[src/rtl/serial_frame_pkg.sv]
// Shared types, constants and helpers for the serial frame receiver.
package serial_frame_pkg;

  localparam int unsigned MAX_DATA_W   = 32;
  localparam int unsigned CNT_W        = 8;
  localparam logic [7:0]  SYNC_DEFAULT = 8'hA5;

  typedef enum logic [1:0] {
    ST_HUNT   = 2'd0,
    ST_DATA   = 2'd1,
    ST_PARITY = 2'd2
  } state_e;

  // Even-parity bit of a word: 1 when the word holds an odd number of ones.
  function automatic logic parity_even(input logic [MAX_DATA_W-1:0] bits);
    return ^bits;
  endfunction

endpackage : serial_frame_pkg

[src/rtl/serial_frame_rx_if.sv]
// Serial input and parallel result bundle of the frame receiver.
interface serial_frame_rx_if
  import serial_frame_pkg::*;
#(
  parameter int unsigned DATA_W = 8
);

  logic              sin;
  logic              ben;
  logic [DATA_W-1:0] dout;
  logic              dvalid;
  logic              perr;
  logic [CNT_W-1:0]  frame_cnt;

  modport master (
    output sin, ben,
    input  dout, dvalid, perr, frame_cnt
  );

  modport slave (
    input  sin, ben,
    output dout, dvalid, perr, frame_cnt
  );

endinterface : serial_frame_rx_if

[src/rtl/sync_detect.sv]
// Sliding sync-word window with fill tracking; flags a match on the bit that completes it.
module sync_detect
  import serial_frame_pkg::*;
#(
  parameter int unsigned      SYNC_W = 8,
  parameter logic [SYNC_W-1:0] SYNC  = SYNC_W'(SYNC_DEFAULT)
) (
  input  logic clk,
  input  logic rst,
  input  logic clr_i,
  input  logic ben_i,
  input  logic sin_i,
  output logic hit_c_o
);

  // Only the newest SYNC_W-1 bits ever reach the comparator together with sin_i,
  // so the oldest window bit is never stored.
  localparam int unsigned WIN_W  = SYNC_W - 1;
  localparam int unsigned FILL_W = $clog2(SYNC_W + 1);

  logic [WIN_W-1:0]  win_q,  win_d;
  logic [FILL_W-1:0] fill_q, fill_d;

  // Window and fill counter update on enabled edges only.
  always_comb begin
    win_d  = win_q;
    fill_d = fill_q;
    if (ben_i) begin
      if (clr_i) begin
        win_d  = '0;
        fill_d = '0;
      end else begin
        win_d = WIN_W'({win_q, sin_i});
        if (fill_q != FILL_W'(SYNC_W)) begin
          fill_d = fill_q + FILL_W'(1);
        end
      end
    end
  end

  // Window state register.
  always_ff @(posedge clk or posedge rst) begin
    if (rst) begin
      win_q  <= '0;
      fill_q <= '0;
    end else begin
      win_q  <= win_d;
      fill_q <= fill_d;
    end
  end

  // Match on the edge that shifts in the last sync bit.
  always_comb begin
    hit_c_o = ben_i && !clr_i
              && (fill_q >= FILL_W'(SYNC_W - 1))
              && ({win_q, sin_i} == SYNC);
  end

endmodule : sync_detect

[src/rtl/serial_frame_rx.sv]
// Serial frame receiver: sync hunt, data deserialiser, even-parity check, good-frame counter.
module serial_frame_rx
  import serial_frame_pkg::*;
#(
  parameter int unsigned       SYNC_W = 8,
  parameter logic [SYNC_W-1:0] SYNC   = SYNC_W'(SYNC_DEFAULT),
  parameter int unsigned       DATA_W = 8
) (
  input  logic            clk,
  input  logic            rst,
  serial_frame_rx_if.slave bus
);

  localparam int unsigned BCNT_W = $clog2(DATA_W) + 1;

  state_e            state_q, state_d;
  logic [BCNT_W-1:0] bit_cnt_q, bit_cnt_d;
  logic [DATA_W-1:0] data_q, data_d;
  logic [DATA_W-1:0] dout_q, dout_d;
  logic              dvalid_q, dvalid_d;
  logic              perr_q, perr_d;
  logic [CNT_W-1:0]  cnt_q, cnt_d;
  logic              sync_clr_c;
  logic              sync_hit_c;
  logic              par_c;

  // Window is held empty outside HUNT so a new hunt never reuses old bits.
  assign sync_clr_c = (state_q != ST_HUNT);

  sync_detect #(
    .SYNC_W (SYNC_W),
    .SYNC   (SYNC)
  ) u_sync_detect (
    .clk     (clk),
    .rst     (rst),
    .clr_i   (sync_clr_c),
    .ben_i   (bus.ben),
    .sin_i   (bus.sin),
    .hit_c_o (sync_hit_c)
  );

  // Overall parity of the data word plus the incoming parity bit.
  assign par_c = parity_even(MAX_DATA_W'(data_q)) ^ bus.sin;

  // Next-state and registered-output logic.
  always_comb begin
    state_d   = state_q;
    bit_cnt_d = bit_cnt_q;
    data_d    = data_q;
    dout_d    = dout_q;
    dvalid_d  = 1'b0;
    perr_d    = 1'b0;
    cnt_d     = cnt_q;
    if (bus.ben) begin
      unique case (state_q)
        ST_HUNT: begin
          if (sync_hit_c) begin
            state_d   = ST_DATA;
            bit_cnt_d = '0;
          end
        end
        ST_DATA: begin
          data_d    = DATA_W'({data_q, bus.sin});
          bit_cnt_d = bit_cnt_q + BCNT_W'(1);
          if (bit_cnt_q == BCNT_W'(DATA_W - 1)) begin
            state_d = ST_PARITY;
          end
        end
        ST_PARITY: begin
          if (!par_c) begin
            dout_d   = data_q;
            dvalid_d = 1'b1;
            cnt_d    = cnt_q + CNT_W'(1);
          end else begin
            perr_d = 1'b1;
          end
          state_d = ST_HUNT;
        end
        default: state_d = ST_HUNT;
      endcase
    end
  end

  // State and output registers.
  always_ff @(posedge clk or posedge rst) begin
    if (rst) begin
      state_q   <= ST_HUNT;
      bit_cnt_q <= '0;
      data_q    <= '0;
      dout_q    <= '0;
      dvalid_q  <= 1'b0;
      perr_q    <= 1'b0;
      cnt_q     <= '0;
    end else begin
      state_q   <= state_d;
      bit_cnt_q <= bit_cnt_d;
      data_q    <= data_d;
      dout_q    <= dout_d;
      dvalid_q  <= dvalid_d;
      perr_q    <= perr_d;
      cnt_q     <= cnt_d;
    end
  end

  assign bus.dout      = dout_q;
  assign bus.dvalid    = dvalid_q;
  assign bus.perr      = perr_q;
  assign bus.frame_cnt = cnt_q;

endmodule : serial_frame_rx
[src/flat_wrapper.sv]
// flat-port wrapper written by rule: the top's interface ports become plain ports
module serial_frame_rx_flat import serial_frame_pkg::*;
#(
  parameter int unsigned       SYNC_W = 8,
  parameter logic [SYNC_W-1:0] SYNC   = SYNC_W'(SYNC_DEFAULT),
  parameter int unsigned       DATA_W = 8
)
  (clk, rst, bus_sin, bus_ben, bus_dout, bus_dvalid, bus_perr, bus_frame_cnt);
  serial_frame_rx_if #(.DATA_W(DATA_W)) bus_i ();
  input  logic clk;
  input  logic rst;
  input wire logic [$bits(bus_i.sin)-1:0] bus_sin;
  input wire logic [$bits(bus_i.ben)-1:0] bus_ben;
  output wire logic [$bits(bus_i.dout)-1:0] bus_dout;
  output wire logic [$bits(bus_i.dvalid)-1:0] bus_dvalid;
  output wire logic [$bits(bus_i.perr)-1:0] bus_perr;
  output wire logic [$bits(bus_i.frame_cnt)-1:0] bus_frame_cnt;
  assign bus_i.sin = bus_sin;
  assign bus_i.ben = bus_ben;
  assign bus_dout = bus_i.dout;
  assign bus_dvalid = bus_i.dvalid;
  assign bus_perr = bus_i.perr;
  assign bus_frame_cnt = bus_i.frame_cnt;
  serial_frame_rx #(.SYNC_W(SYNC_W), .SYNC(SYNC), .DATA_W(DATA_W)) u_core (.clk(clk), .rst(rst), .bus(bus_i));
endmodule
[config.mk]
export PLATFORM = asap7
export DESIGN_NAME = serial_frame_rx_flat
export DESIGN_NICKNAME = d
export VERILOG_FILES = /design/src/rtl/serial_frame_pkg.sv /design/src/rtl/serial_frame_rx_if.sv /design/src/rtl/sync_detect.sv /design/src/rtl/serial_frame_rx.sv /design/src/flat_wrapper.sv
export SDC_FILE = /design/constraint.sdc
export NUM_CORES = 1
export LEC_CHECK = 0
export BUFFER_PORTS_ARGS = -buffer_cell BUFx2_ASAP7_75t_R
export CAP_MARGIN = 20
export CORE_MARGIN = 0.75
export CORE_UTILIZATION = 53
export CORNER = BC
export CTS_CLUSTER_SIZE = 25
export DETAILED_ROUTE_END_ITERATION = 7
export HOLD_SLACK_MARGIN = 6.0
export PLACE_DENSITY = 0.78
export SLEW_MARGIN = 40
export SYNTH_ARGS = -nofsm -noshare
export SYNTH_HDL_FRONTEND = slang
export SYNTH_SLANG_ARGS = --single-unit
export TNS_END_PERCENT = 10
[constraint.sdc]
# times in ps, capacitances in fF
create_clock -name clk -period 180 [get_ports clk]
set_input_delay 9 -clock clk [delete_from_list [all_inputs] [get_ports clk]]
set_output_delay 9 -clock clk [all_outputs]
set_load 0.5 [all_outputs]
==> results of run 1 <==
## where the power goes
| part | total [mW] | leakage [nW] | switching, mW | internal (mW) |
|---|---|---|---|---|
| clock network | 0.209 | 0.576 | 0.125 | 0.0838 |
| logic | 0.192 | 17.7 | 0.0975 | 0.0941 |
| registers | 0.355 | 5.16 | 0.0240 | 0.331 |
## metal layers
metal | GRT usage | wire, um | share of wire | vias up
M5 | 0.0206 | 9 | 0.018 | 0
M3 | 0.165 | 261 | 0.53 | 94
M6 | 0 | 0 | 0 | 0
M7 | 0 | 0 | 0 | -
M2 | 0.171 | 179 | 0.36 | 1179
M1 | - | - | - | 818
M4 | 0.0244 | 41 | 0.084 | 12
## synth_stat cells
master / number
OA21x2: 5
XNOR2x1: 8
XNOR2x2: 7
BUFx3: 1
INVx1: 34
OAI21x1: 10
AO22x1: 2
AND2x2: 10
AOI21x1: 15
NAND2x1: 4
AO21x1: 7
AND3x1: 15
INVx2: 1
BUFx2: 5
XOR2x2: 2
NOR2x1: 6
TIEHIx1: 1
OR3x1: 16
AND4x1: 5
AO32x1: 2
DFFASRHQNx1: 43
BUFx6f: 1
OR4x1: 3
NAND2x2: 1
## worst max-delay path, cell delays in order (launching register included)
cell and delay (ps):
DFFASRHQNx1 52, XNOR2x1 20, XNOR2x1 20, XNOR2x1 20, XNOR2x1 24, AND4x1 26
XNOR2x2 22
## state kept, by name, summed over array words and instances (netlist names)
name	flops
u_core.u_sync_detect.win_q	7
u_core.bus.dout	8
u_core.u_sync_detect.fill_q	4
u_core.state_q	2
u_core.bus.dvalid	1
u_core.bus.frame_cnt	8
u_core.data_q	8
u_core.bus.perr	1
u_core.bit_cnt_q	4
## what timing repair did
action,in CTS,in global routing
pin swaps,18,2
hold endpoints to repair,22,0
endpoints found under the setup margin,19,21
hold buffers,7,0
setup buffers,1,0
gates resized for setup,2,0
## stage by stage
step,instance area (um^2),TNS [ps],std cells,setup slack (ps)
CTS,40.2,-235,366,-18.2
global route,40.2,-336,366,-22.9
global placement,38.8,-134,350,-12.9
finish,40.2,-214,366,-17.9
detailed placement,38.8,-167,350,-15.6
floorplan,33.1,-258,246,-22.7
## final timing paths
kind,end,cells past startpoint
max,u_core.bus.frame_cnt[2],6
min,u_core.data_q[0],4
max reg2reg,u_core.bus.frame_cnt[2],6
min reg2reg,u_core.u_sync_detect.win_q[6],1
max in group asynchronous,u_core.bus.frame_cnt[1],6
min in group asynchronous,u_core.u_sync_detect.win_q[4],5
## cells by family (layout without fill, tap and decap cells)
group | count (synthesis) | in the layout | synth area share
compound gates | 41 | 41 | 0.145
simple gates | 60 | 60 | 0.173
xor+xnor | 17 | 17 | 0.0909
other cells | 1 | 43 | 0.00140
buf+inv | 42 | 106 | 0.0685
flops | 43 | 43 | 0.521
## final cells by class
| class | instances | area share |
|---|---|---|
| Clock buffer | 6 | 0.0149 |
| Timing Repair Buffer | 63 | 0.131 |
| Clock inverter | 2 | 0.00435 |
| Sequential cell | 43 | 0.405 |
| Tie cell | 43 | 0.0467 |
| Tap cell | 56 | 0.0406 |
| Multi-Input combinational cell | 118 | 0.318 |
| Inverter | 35 | 0.0388 |
==> impl_metrics.tcl, run 1 <==
set metrics [dict create \
    synth.avg_cell_area_um2 0.153 \
    ys_ff_latch 43 \
    initial_utilization 0.540 \
    skew_ps 4.22 \
    tightest_slew_ps 91.4 \
    crit_type "reg2reg" \
    synth_cells 204 \
    grtUsageTotal 0.0787 \
    ios 22 \
    area_growth_syn_to_layout_pct 28.6 \
    crit_path_max_fanout 4 \
    die_x_um 9.18 \
    cp-end-kind "register" \
    rows 28 \
    hold_viol 0 \
    final-max-slew-violation-count 0 \
    outcome "finished with violations" \
    drive_above_1_share 0.319 \
    hold_start "bus_sin" \
    grt-ovfl-total 0 \
    final.min_clock_period_ps 198 \
    seq_area_um2 16.3 \
    cp.arrival_ps 225 \
    r2r-start "u_core.data_q[6]" \
    power_density_nw_per_um2 18800 \
    diodes 0 \
    fillCellCount 308 \
    first_pass_iters 4 \
    synth-seq-area-share 0.521 \
    viasPerCell 5.75 \
    violations "negative setup slack" \
    clk_latency_ps 41 \
    fin_ws_ps -17.9 \
    crit_path_start "u_core.data_q[6]" \
    peakVddDrop_v 0.00498 \
    clock-sinks 43 \
    cts-buffers-inserted 5 \
    grt_pass1_wl_um 873 \
    hold_class "in2reg" \
    gp_congestion 0.552 \
    ys_warn_count 1 \
    route.detailed.drc 0 \
    p_leak_nw 23.4 \
    first_global_vias 1972 \
    ant_nets 0 \
    clk_pin_slew_worst_paths_ps 33 \
    wire_per_inst_um 1.34 \
    clockBufferDepth 2 \
    dp.final_hpwl_um 387 \
    fmax_mhz 5050 \
    finalPower_mw 0.756 \
    port_buffers 21 \
    multi_input_area_um2 12.8 \
    h-tree-depth 2 \
    worstPathRequired_ps 207 \
    maxSlewHeadroom 0.714 \
    root_buffer "BUFx2" \
    yosysTopAreaCell "DFFASRHQNx1" \
    yosys.cell_types.count 24 \
    rsz0062_at_grt "yes" \
    routed_wl_um 491 \
    core_um2 58.0 \
    final_util 0.694 \
    synthTopCellsByArea "DFFASRHQNx1 52%, AOI21x1 5.6%, INVx1 4.8%, OR3x1 4.5%, XNOR2x1 4.5%" \
    drv_cap 0 \
    synth_top_area_share 0.521 \
    dr.first_iter.drc_count 51 \
    startpoint_type "register" \
    r2r_slack_ps -18 \
    setup_viol 18 \
    whs_ps 10.0 \
    syn_area_um2 31.3 \
    grt_max_degree 31 \
    die-area_um2 84.3 \
    vias 2103 \
    cts_tree "done" \
    die-height_um 9.18 \
    post-route-period-util 1.10 \
    final_cell_mix "43 x DFFASRHQNx1, 43 x TIEHIx1, 33 x INVx1, 33 x BUFx2, 32 x BUFx3" \
    nets 313 \
]
(Power assumes the default switching activity.)
==> inputs of run 2 (changes only) <==
--- a/config.mk
+++ b/config.mk
@@ -14,6 +14,7 @@
 export DETAILED_ROUTE_END_ITERATION = 7
 export HOLD_SLACK_MARGIN = 6.0
 export PLACE_DENSITY = 0.78
+export SETUP_SLACK_MARGIN = 5.0
 export SLEW_MARGIN = 40
 export SYNTH_ARGS = -nofsm -noshare
 export SYNTH_HDL_FRONTEND = slang
==> run 2 against run 1 <==
Compared with the run above: largest cell class unchanged; via count about the same; the flow still finishes with violations (negative setup slack); setup slack about the same; clock power about the same; sequential power about the same; global-route usage unchanged; fmax about the same; cell area unchanged; die area unchanged; sequential cell count unchanged; first-iteration DRC count decreased by 51%; count of clock-buffer cells in the layout unchanged; sequential share of layout area unchanged.
==> impl_metrics.tcl, run 2 (synthesized netlist as in run 1, its figures left out) <==
set metrics [dict create \
    gp_congestion 0.552 \
    final-max-slew-violation-count 0 \
    skew_ps 4.22 \
    tightest_slew_ps 91.8 \
    post-route-period-util 1.10 \
    first_pass_iters 4 \
    initial_utilization 0.540 \
    drive_above_1_share 0.319 \
    ios 22 \
    crit_type "reg2reg" \
    port_buffers 21 \
    power.sequential.fraction 0.470 \
    switching_share 0.326 \
    fin_ws_ps -17.8 \
    clk_latency_ps 41 \
    grt_max_degree 31 \
    cp_slowest_stage_delay_ps 52 \
    dr.first_iter.drc_count 25 \
    diodes 0 \
    wire_per_inst_um 1.35 \
    first_global_vias 1972 \
    route.m4.wl_um 41 \
    violations "negative setup slack" \
    vias 2105 \
    setup_viol 18 \
    p_switching_mw 0.247 \
    p_int_mw 0.509 \
    final.min_clock_period_ps 198 \
    die-area_um2 84.3 \
    cpMaxStageDelayCell "DFFASRHQNx1" \
    h-tree-depth 2 \
    final_cell_mix "43 x DFFASRHQNx1, 43 x TIEHIx1, 33 x INVx1, 33 x BUFx2, 32 x BUFx3" \
    fmax_mhz 5050 \
    grt-ovfl-total 0 \
    viasPerCell 5.75 \
    power_density_nw_per_um2 18800 \
    hold_class "in2reg" \
    multi_input_area_um2 12.8 \
    dp.final_hpwl_um 387 \
    rows 28 \
    route.detailed.drc 0 \
    routed_wl_um 493 \
    cp.arrival_ps 225 \
    preCtsSetupSlack_ps -15.6 \
    outcome "finished with violations" \
    grtUsageTotal 0.0787 \
    ant_nets 0 \
    rsz0062_at_grt "yes" \
    drv_cap 0 \
    root_buffer "BUFx2" \
    startpoint_type "register" \
    critPathMostFrequentCell "XNOR2x1" \
    nets 313 \
    core_um2 58.0 \
    seq_area_um2 16.3 \
    p_leak_nw 23.5 \
    die_x_um 9.18 \
    final_util 0.694 \
    crit_path_max_fanout 4 \
    whs_ps 10.0 \
    clk_pin_slew_worst_paths_ps 33 \
    area_growth_syn_to_layout_pct 28.6 \
    grt_pass1_wl_um 873 \
    clock-sinks 43 \
    peakVddDrop_v 0.00498 \
    route.m3.wl_um 263 \
    wl_m2_um 178 \
    hold_viol 0 \
    clockBufferDepth 2 \
    cts-buffers-inserted 5 \
    p_comb_frac 0.254 \
    die-height_um 9.18 \
    p_clk_frac 0.277 \
    cp_cell_sequence "XNOR2x1, XNOR2x1, XNOR2x1, XNOR2x1, AND4x1, XNOR2x2" \
    tns_ps -215 \
    worstPathRequired_ps 207 \
    cts_tree "done" \
    design_area_um2 40.2 \
    placed_area_um2 38.8 \
    maxSlewHeadroom 0.713 \
    cp-end-kind "register" \
    fillCellCount 308 \
]
[run 2: cell counts in the layout (fill, tap and decap cells not counted)]
Identical to the previous run, type by type.
[run 2: worst paths after layout]
path                                               startpoint                             to  slack [ps]  depth (start not counted)
worst max-delay path                         u_core.data_q[6]        u_core.bus.frame_cnt[2]         -18                          6
worst min-delay path                                  bus_sin               u_core.data_q[0]          10                          4
worst max register to register               u_core.data_q[6]        u_core.bus.frame_cnt[2]         -18                          6
worst min register to register  u_core.u_sync_detect.win_q[6]  u_core.u_sync_detect.win_q[6]          40                          1
max in group asynchronous                                 rst        u_core.bus.frame_cnt[1]         100                          6
min in group asynchronous                                 rst  u_core.u_sync_detect.win_q[4]          19                          5
[run 2: routing by layer]
| metal | track usage | part of all wire | up-vias |
|---|---|---|---|
| M7 | 0 | 0 | - |
| M2 | 0.171 | 0.36 | 1185 |
| M4 | 0.0244 | 0.083 | 12 |
| M3 | 0.165 | 0.53 | 90 |
| M1 | - | - | 818 |
| M5 | 0.0206 | 0.018 | 0 |
| M6 | 0 | 0 | 0 |
[run 2: timing repair]
item	in CTS	in global routing
setup buffers	1	0
setup endpoints to repair	21	21
hold endpoints to repair	22	0
hold buffers	7	0
pin swaps	19	3
gates resized for setup	2	0
[run 2: per-stage QoR]
step / cells / total power [mW]
2_1_floorplan: 246 / 0.506
3_3_place_gp: 350 / 0.550
3_5_place_dp: 350 / 0.552
4_1_cts: 366 / 0.757
5_1_grt: 366 / 0.781
6_report: 366 / 0.756
[run 2: cell type report]
cell class / instances / share of cell area
tie: 43 / 0.0467
tap: 56 / 0.0406
inverter: 35 / 0.0388
multi-input combinational: 118 / 0.318
clock buffer: 6 / 0.0149
clock inverter: 2 / 0.00435
sequential: 43 / 0.405
timing repair buffer: 63 / 0.131
[run 2: worst max-delay path, delay by kind of cell, from the launching register on]
family	cells	cell delay, ps
xor+xnor	5	106
simple gates	1	26
flops	1	52
[run 2: power groups by stage]
stage                     logic (mW)  clock network [mW]  registers, mW
final                          0.192               0.209          0.355
after global routing           0.202               0.221          0.358
after CTS                      0.192               0.210          0.355
after detailed placement       0.188                   0          0.364
after global placement         0.186                   0          0.364
after floorplan                0.134                   0          0.372
==> inputs of run 3 (changes only) <==
--- a/config.mk
+++ b/config.mk
@@ -8,12 +8,12 @@
 export BUFFER_PORTS_ARGS = -buffer_cell BUFx2_ASAP7_75t_R
 export CAP_MARGIN = 20
 export CORE_MARGIN = 0.75
-export CORE_UTILIZATION = 53
+export CORE_UTILIZATION = 55
 export CORNER = BC
 export CTS_CLUSTER_SIZE = 25
 export DETAILED_ROUTE_END_ITERATION = 7
 export HOLD_SLACK_MARGIN = 6.0
-export PLACE_DENSITY = 0.78
+export PLACE_DENSITY = 0.77
 export SETUP_SLACK_MARGIN = 5.0
 export SLEW_MARGIN = 40
 export SYNTH_ARGS = -nofsm -noshare
==> constraint.sdc (replaced) <==
# times in ps, capacitances in fF
create_clock -name clk -period 190 [get_ports clk]
set_input_delay 9.5 -clock clk [delete_from_list [all_inputs] [get_ports clk]]
set_output_delay 9.5 -clock clk [all_outputs]
set_load 0.5 [all_outputs]
==> run 3 against run 2 <==
Compared with the run above: the flow still finishes with violations (negative setup slack); non-clock buffer count down 11; clock skew down 0.65 ps; cell area down 2.2%; register-to-register slack better by 8 ps; wire length up 3.0%.
==> impl_metrics.tcl, run 3 (synthesized netlist as in run 1, its figures left out) <==
set metrics [dict create \
    gp_congestion 0.525 \
    area_growth_syn_to_layout_pct 25.7 \
    grtUsageTotal 0.0864 \
    maxSlewHeadroom 0.694 \
    grt_max_degree 44 \
    design_area_um2 39.3 \
    startpoint_type "register" \
    dr.first_iter.drc_count 20 \
    final.min_clock_period_ps 199 \
    setup_viol 15 \
    h-tree-depth 2 \
    first_pass_iters 2 \
    ant_nets 0 \
    critPathMostFrequentCell "XNOR2x1" \
    power_density_nw_per_um2 18000 \
    cp_slowest_stage_delay_ps 50 \
    post-route-period-util 1.05 \
    initial_utilization 0.572 \
    final_cell_mix "43 x DFFASRHQNx1, 43 x TIEHIx1, 33 x INVx1, 31 x BUFx2, 23 x BUFx3" \
    core_um2 54.7 \
    grt-ovfl-total 0 \
    grt_pass1_wl_um 873 \
    dp.final_hpwl_um 383 \
    cts_tree "done" \
    violations "negative setup slack" \
    cp.arrival_ps 227 \
    die-area_um2 81.8 \
    vias 2113 \
    port_buffers 21 \
    final-max-slew-violation-count 0 \
    hold_viol 0 \
    clock-sinks 43 \
    crit_path_max_fanout 6 \
    skew_ps 3.56 \
    p_leak_nw 22.7 \
    crit_type "reg2reg" \
    root_buffer "BUFx2" \
    clockBufferDepth 2 \
    whs_ps 5.36 \
    cp-end-kind "register" \
    cp_cell_sequence "XNOR2x1, XNOR2x1, XNOR2x1, XOR2x2, OR3x1, XNOR2x2" \
    clk_latency_ps 40 \
    fmax_mhz 5010 \
    viasPerCell 5.99 \
    drv_cap 0 \
    rows 27 \
    rsz0062_at_grt "yes" \
    fin_ws_ps -9.46 \
    die_x_um 9.04 \
    worstPathRequired_ps 218 \
    cpMaxStageDelayCell "DFFASRHQNx1" \
    routed_wl_um 508 \
    die-height_um 9.04 \
    first_global_vias 1989 \
    diodes 0 \
    wire_per_inst_um 1.44 \
    ios 22 \
    r2r_slack_ps -9 \
    peakVddDrop_v 0.00458 \
    cts-buffers-inserted 5 \
    hold_class "in2async" \
    nets 302 \
    placed_area_um2 38.1 \
    outcome "finished with violations" \
    drive_above_1_share 0.294 \
    clk_pin_slew_worst_paths_ps 28 \
    tightest_slew_ps 98.1 \
    route.detailed.drc 0 \
]
run 3: cell types whose count changed in the layout (fill, tap and decap cells not counted):
cell | before | now
INVx5 | 1 | 0
INVx3 | 1 | 2
INVx2 | 2 | 1
BUFx8 | 0 | 1
BUFx3 | 32 | 23
BUFx2 | 33 | 31
run 3: final cells by class:
type | count | area (um^2)
sequential | 43 | 16.3
fill | 297 | 15.4
multi-input combinational | 118 | 12.8
timing repair buffer | 52 | 4.34
tie | 43 | 1.88
inverter | 35 | 1.57
tap | 54 | 1.57
clock buffer | 7 | 0.773
clock inverter | 1 | 0.0729
run 3: routing by layer:
layer	GRT usage	wire (um)
M2	0.200	177
M3	0.173	256
M4	0.0313	65
M5	0.0197	9
M6	0	0
M7	0	0
run 3: path summary, 6_finish.rpt:
check / to / depth (start not counted) / from
min in group clk: u_core.u_sync_detect.fill_q[2] / 4 / bus_ben
worst max-delay path: u_core.bus.frame_cnt[4] / 6 / u_core.data_q[6]
max in group asynchronous: u_core.bit_cnt_q[0] / 4 / rst
worst min register to register: u_core.bus.dout[4] / 1 / u_core.bus.dout[4]
worst max register to register: u_core.bus.frame_cnt[4] / 6 / u_core.data_q[6]
worst min-delay path: u_core.bus.frame_cnt[3] / 4 / rst
run 3: repair_timing:
item                                    4_1_cts  5_1_grt
hold buffers                                  4        1
setup buffers                                 0        0
gates resized for setup                       2        1
hold endpoints to repair                     51        1
pin swaps                                    18        6
endpoints found under the setup margin       20       21
run 3: per-stage QoR:
step | setup TNS, ps | total power [mW] | cells | util | setup slack [ps]
2_1_floorplan | -80.0 | 0.479 | 246 | - | -12.7
3_3_place_gp | -5.98 | 0.502 | 340 | 0.696 | -2.18
3_5_place_dp | -38.3 | 0.506 | 340 | 0.696 | -6.28
4_1_cts | -93.8 | 0.710 | 352 | 0.717 | -9.81
5_1_grt | -197 | 0.732 | 353 | 0.719 | -14.6
6_report | -78.3 | 0.708 | 353 | 0.719 | -9.46
run 3: power by group:
part / leakage, nW / switching [mW] / internal (mW) / total [mW]
registers: 5.16 / 0.0279 / 0.314 / 0.342
clock network: 0.647 / 0.110 / 0.0980 / 0.208
logic: 16.9 / 0.0853 / 0.0731 / 0.158
run 3: worst max-delay path: cells and delay by family, from the launching register on:
kind                      cells  cell delay (ps)
xor gates and xnor gates      5              112
DFF                           1               50
and+or+nand+nor               1               24
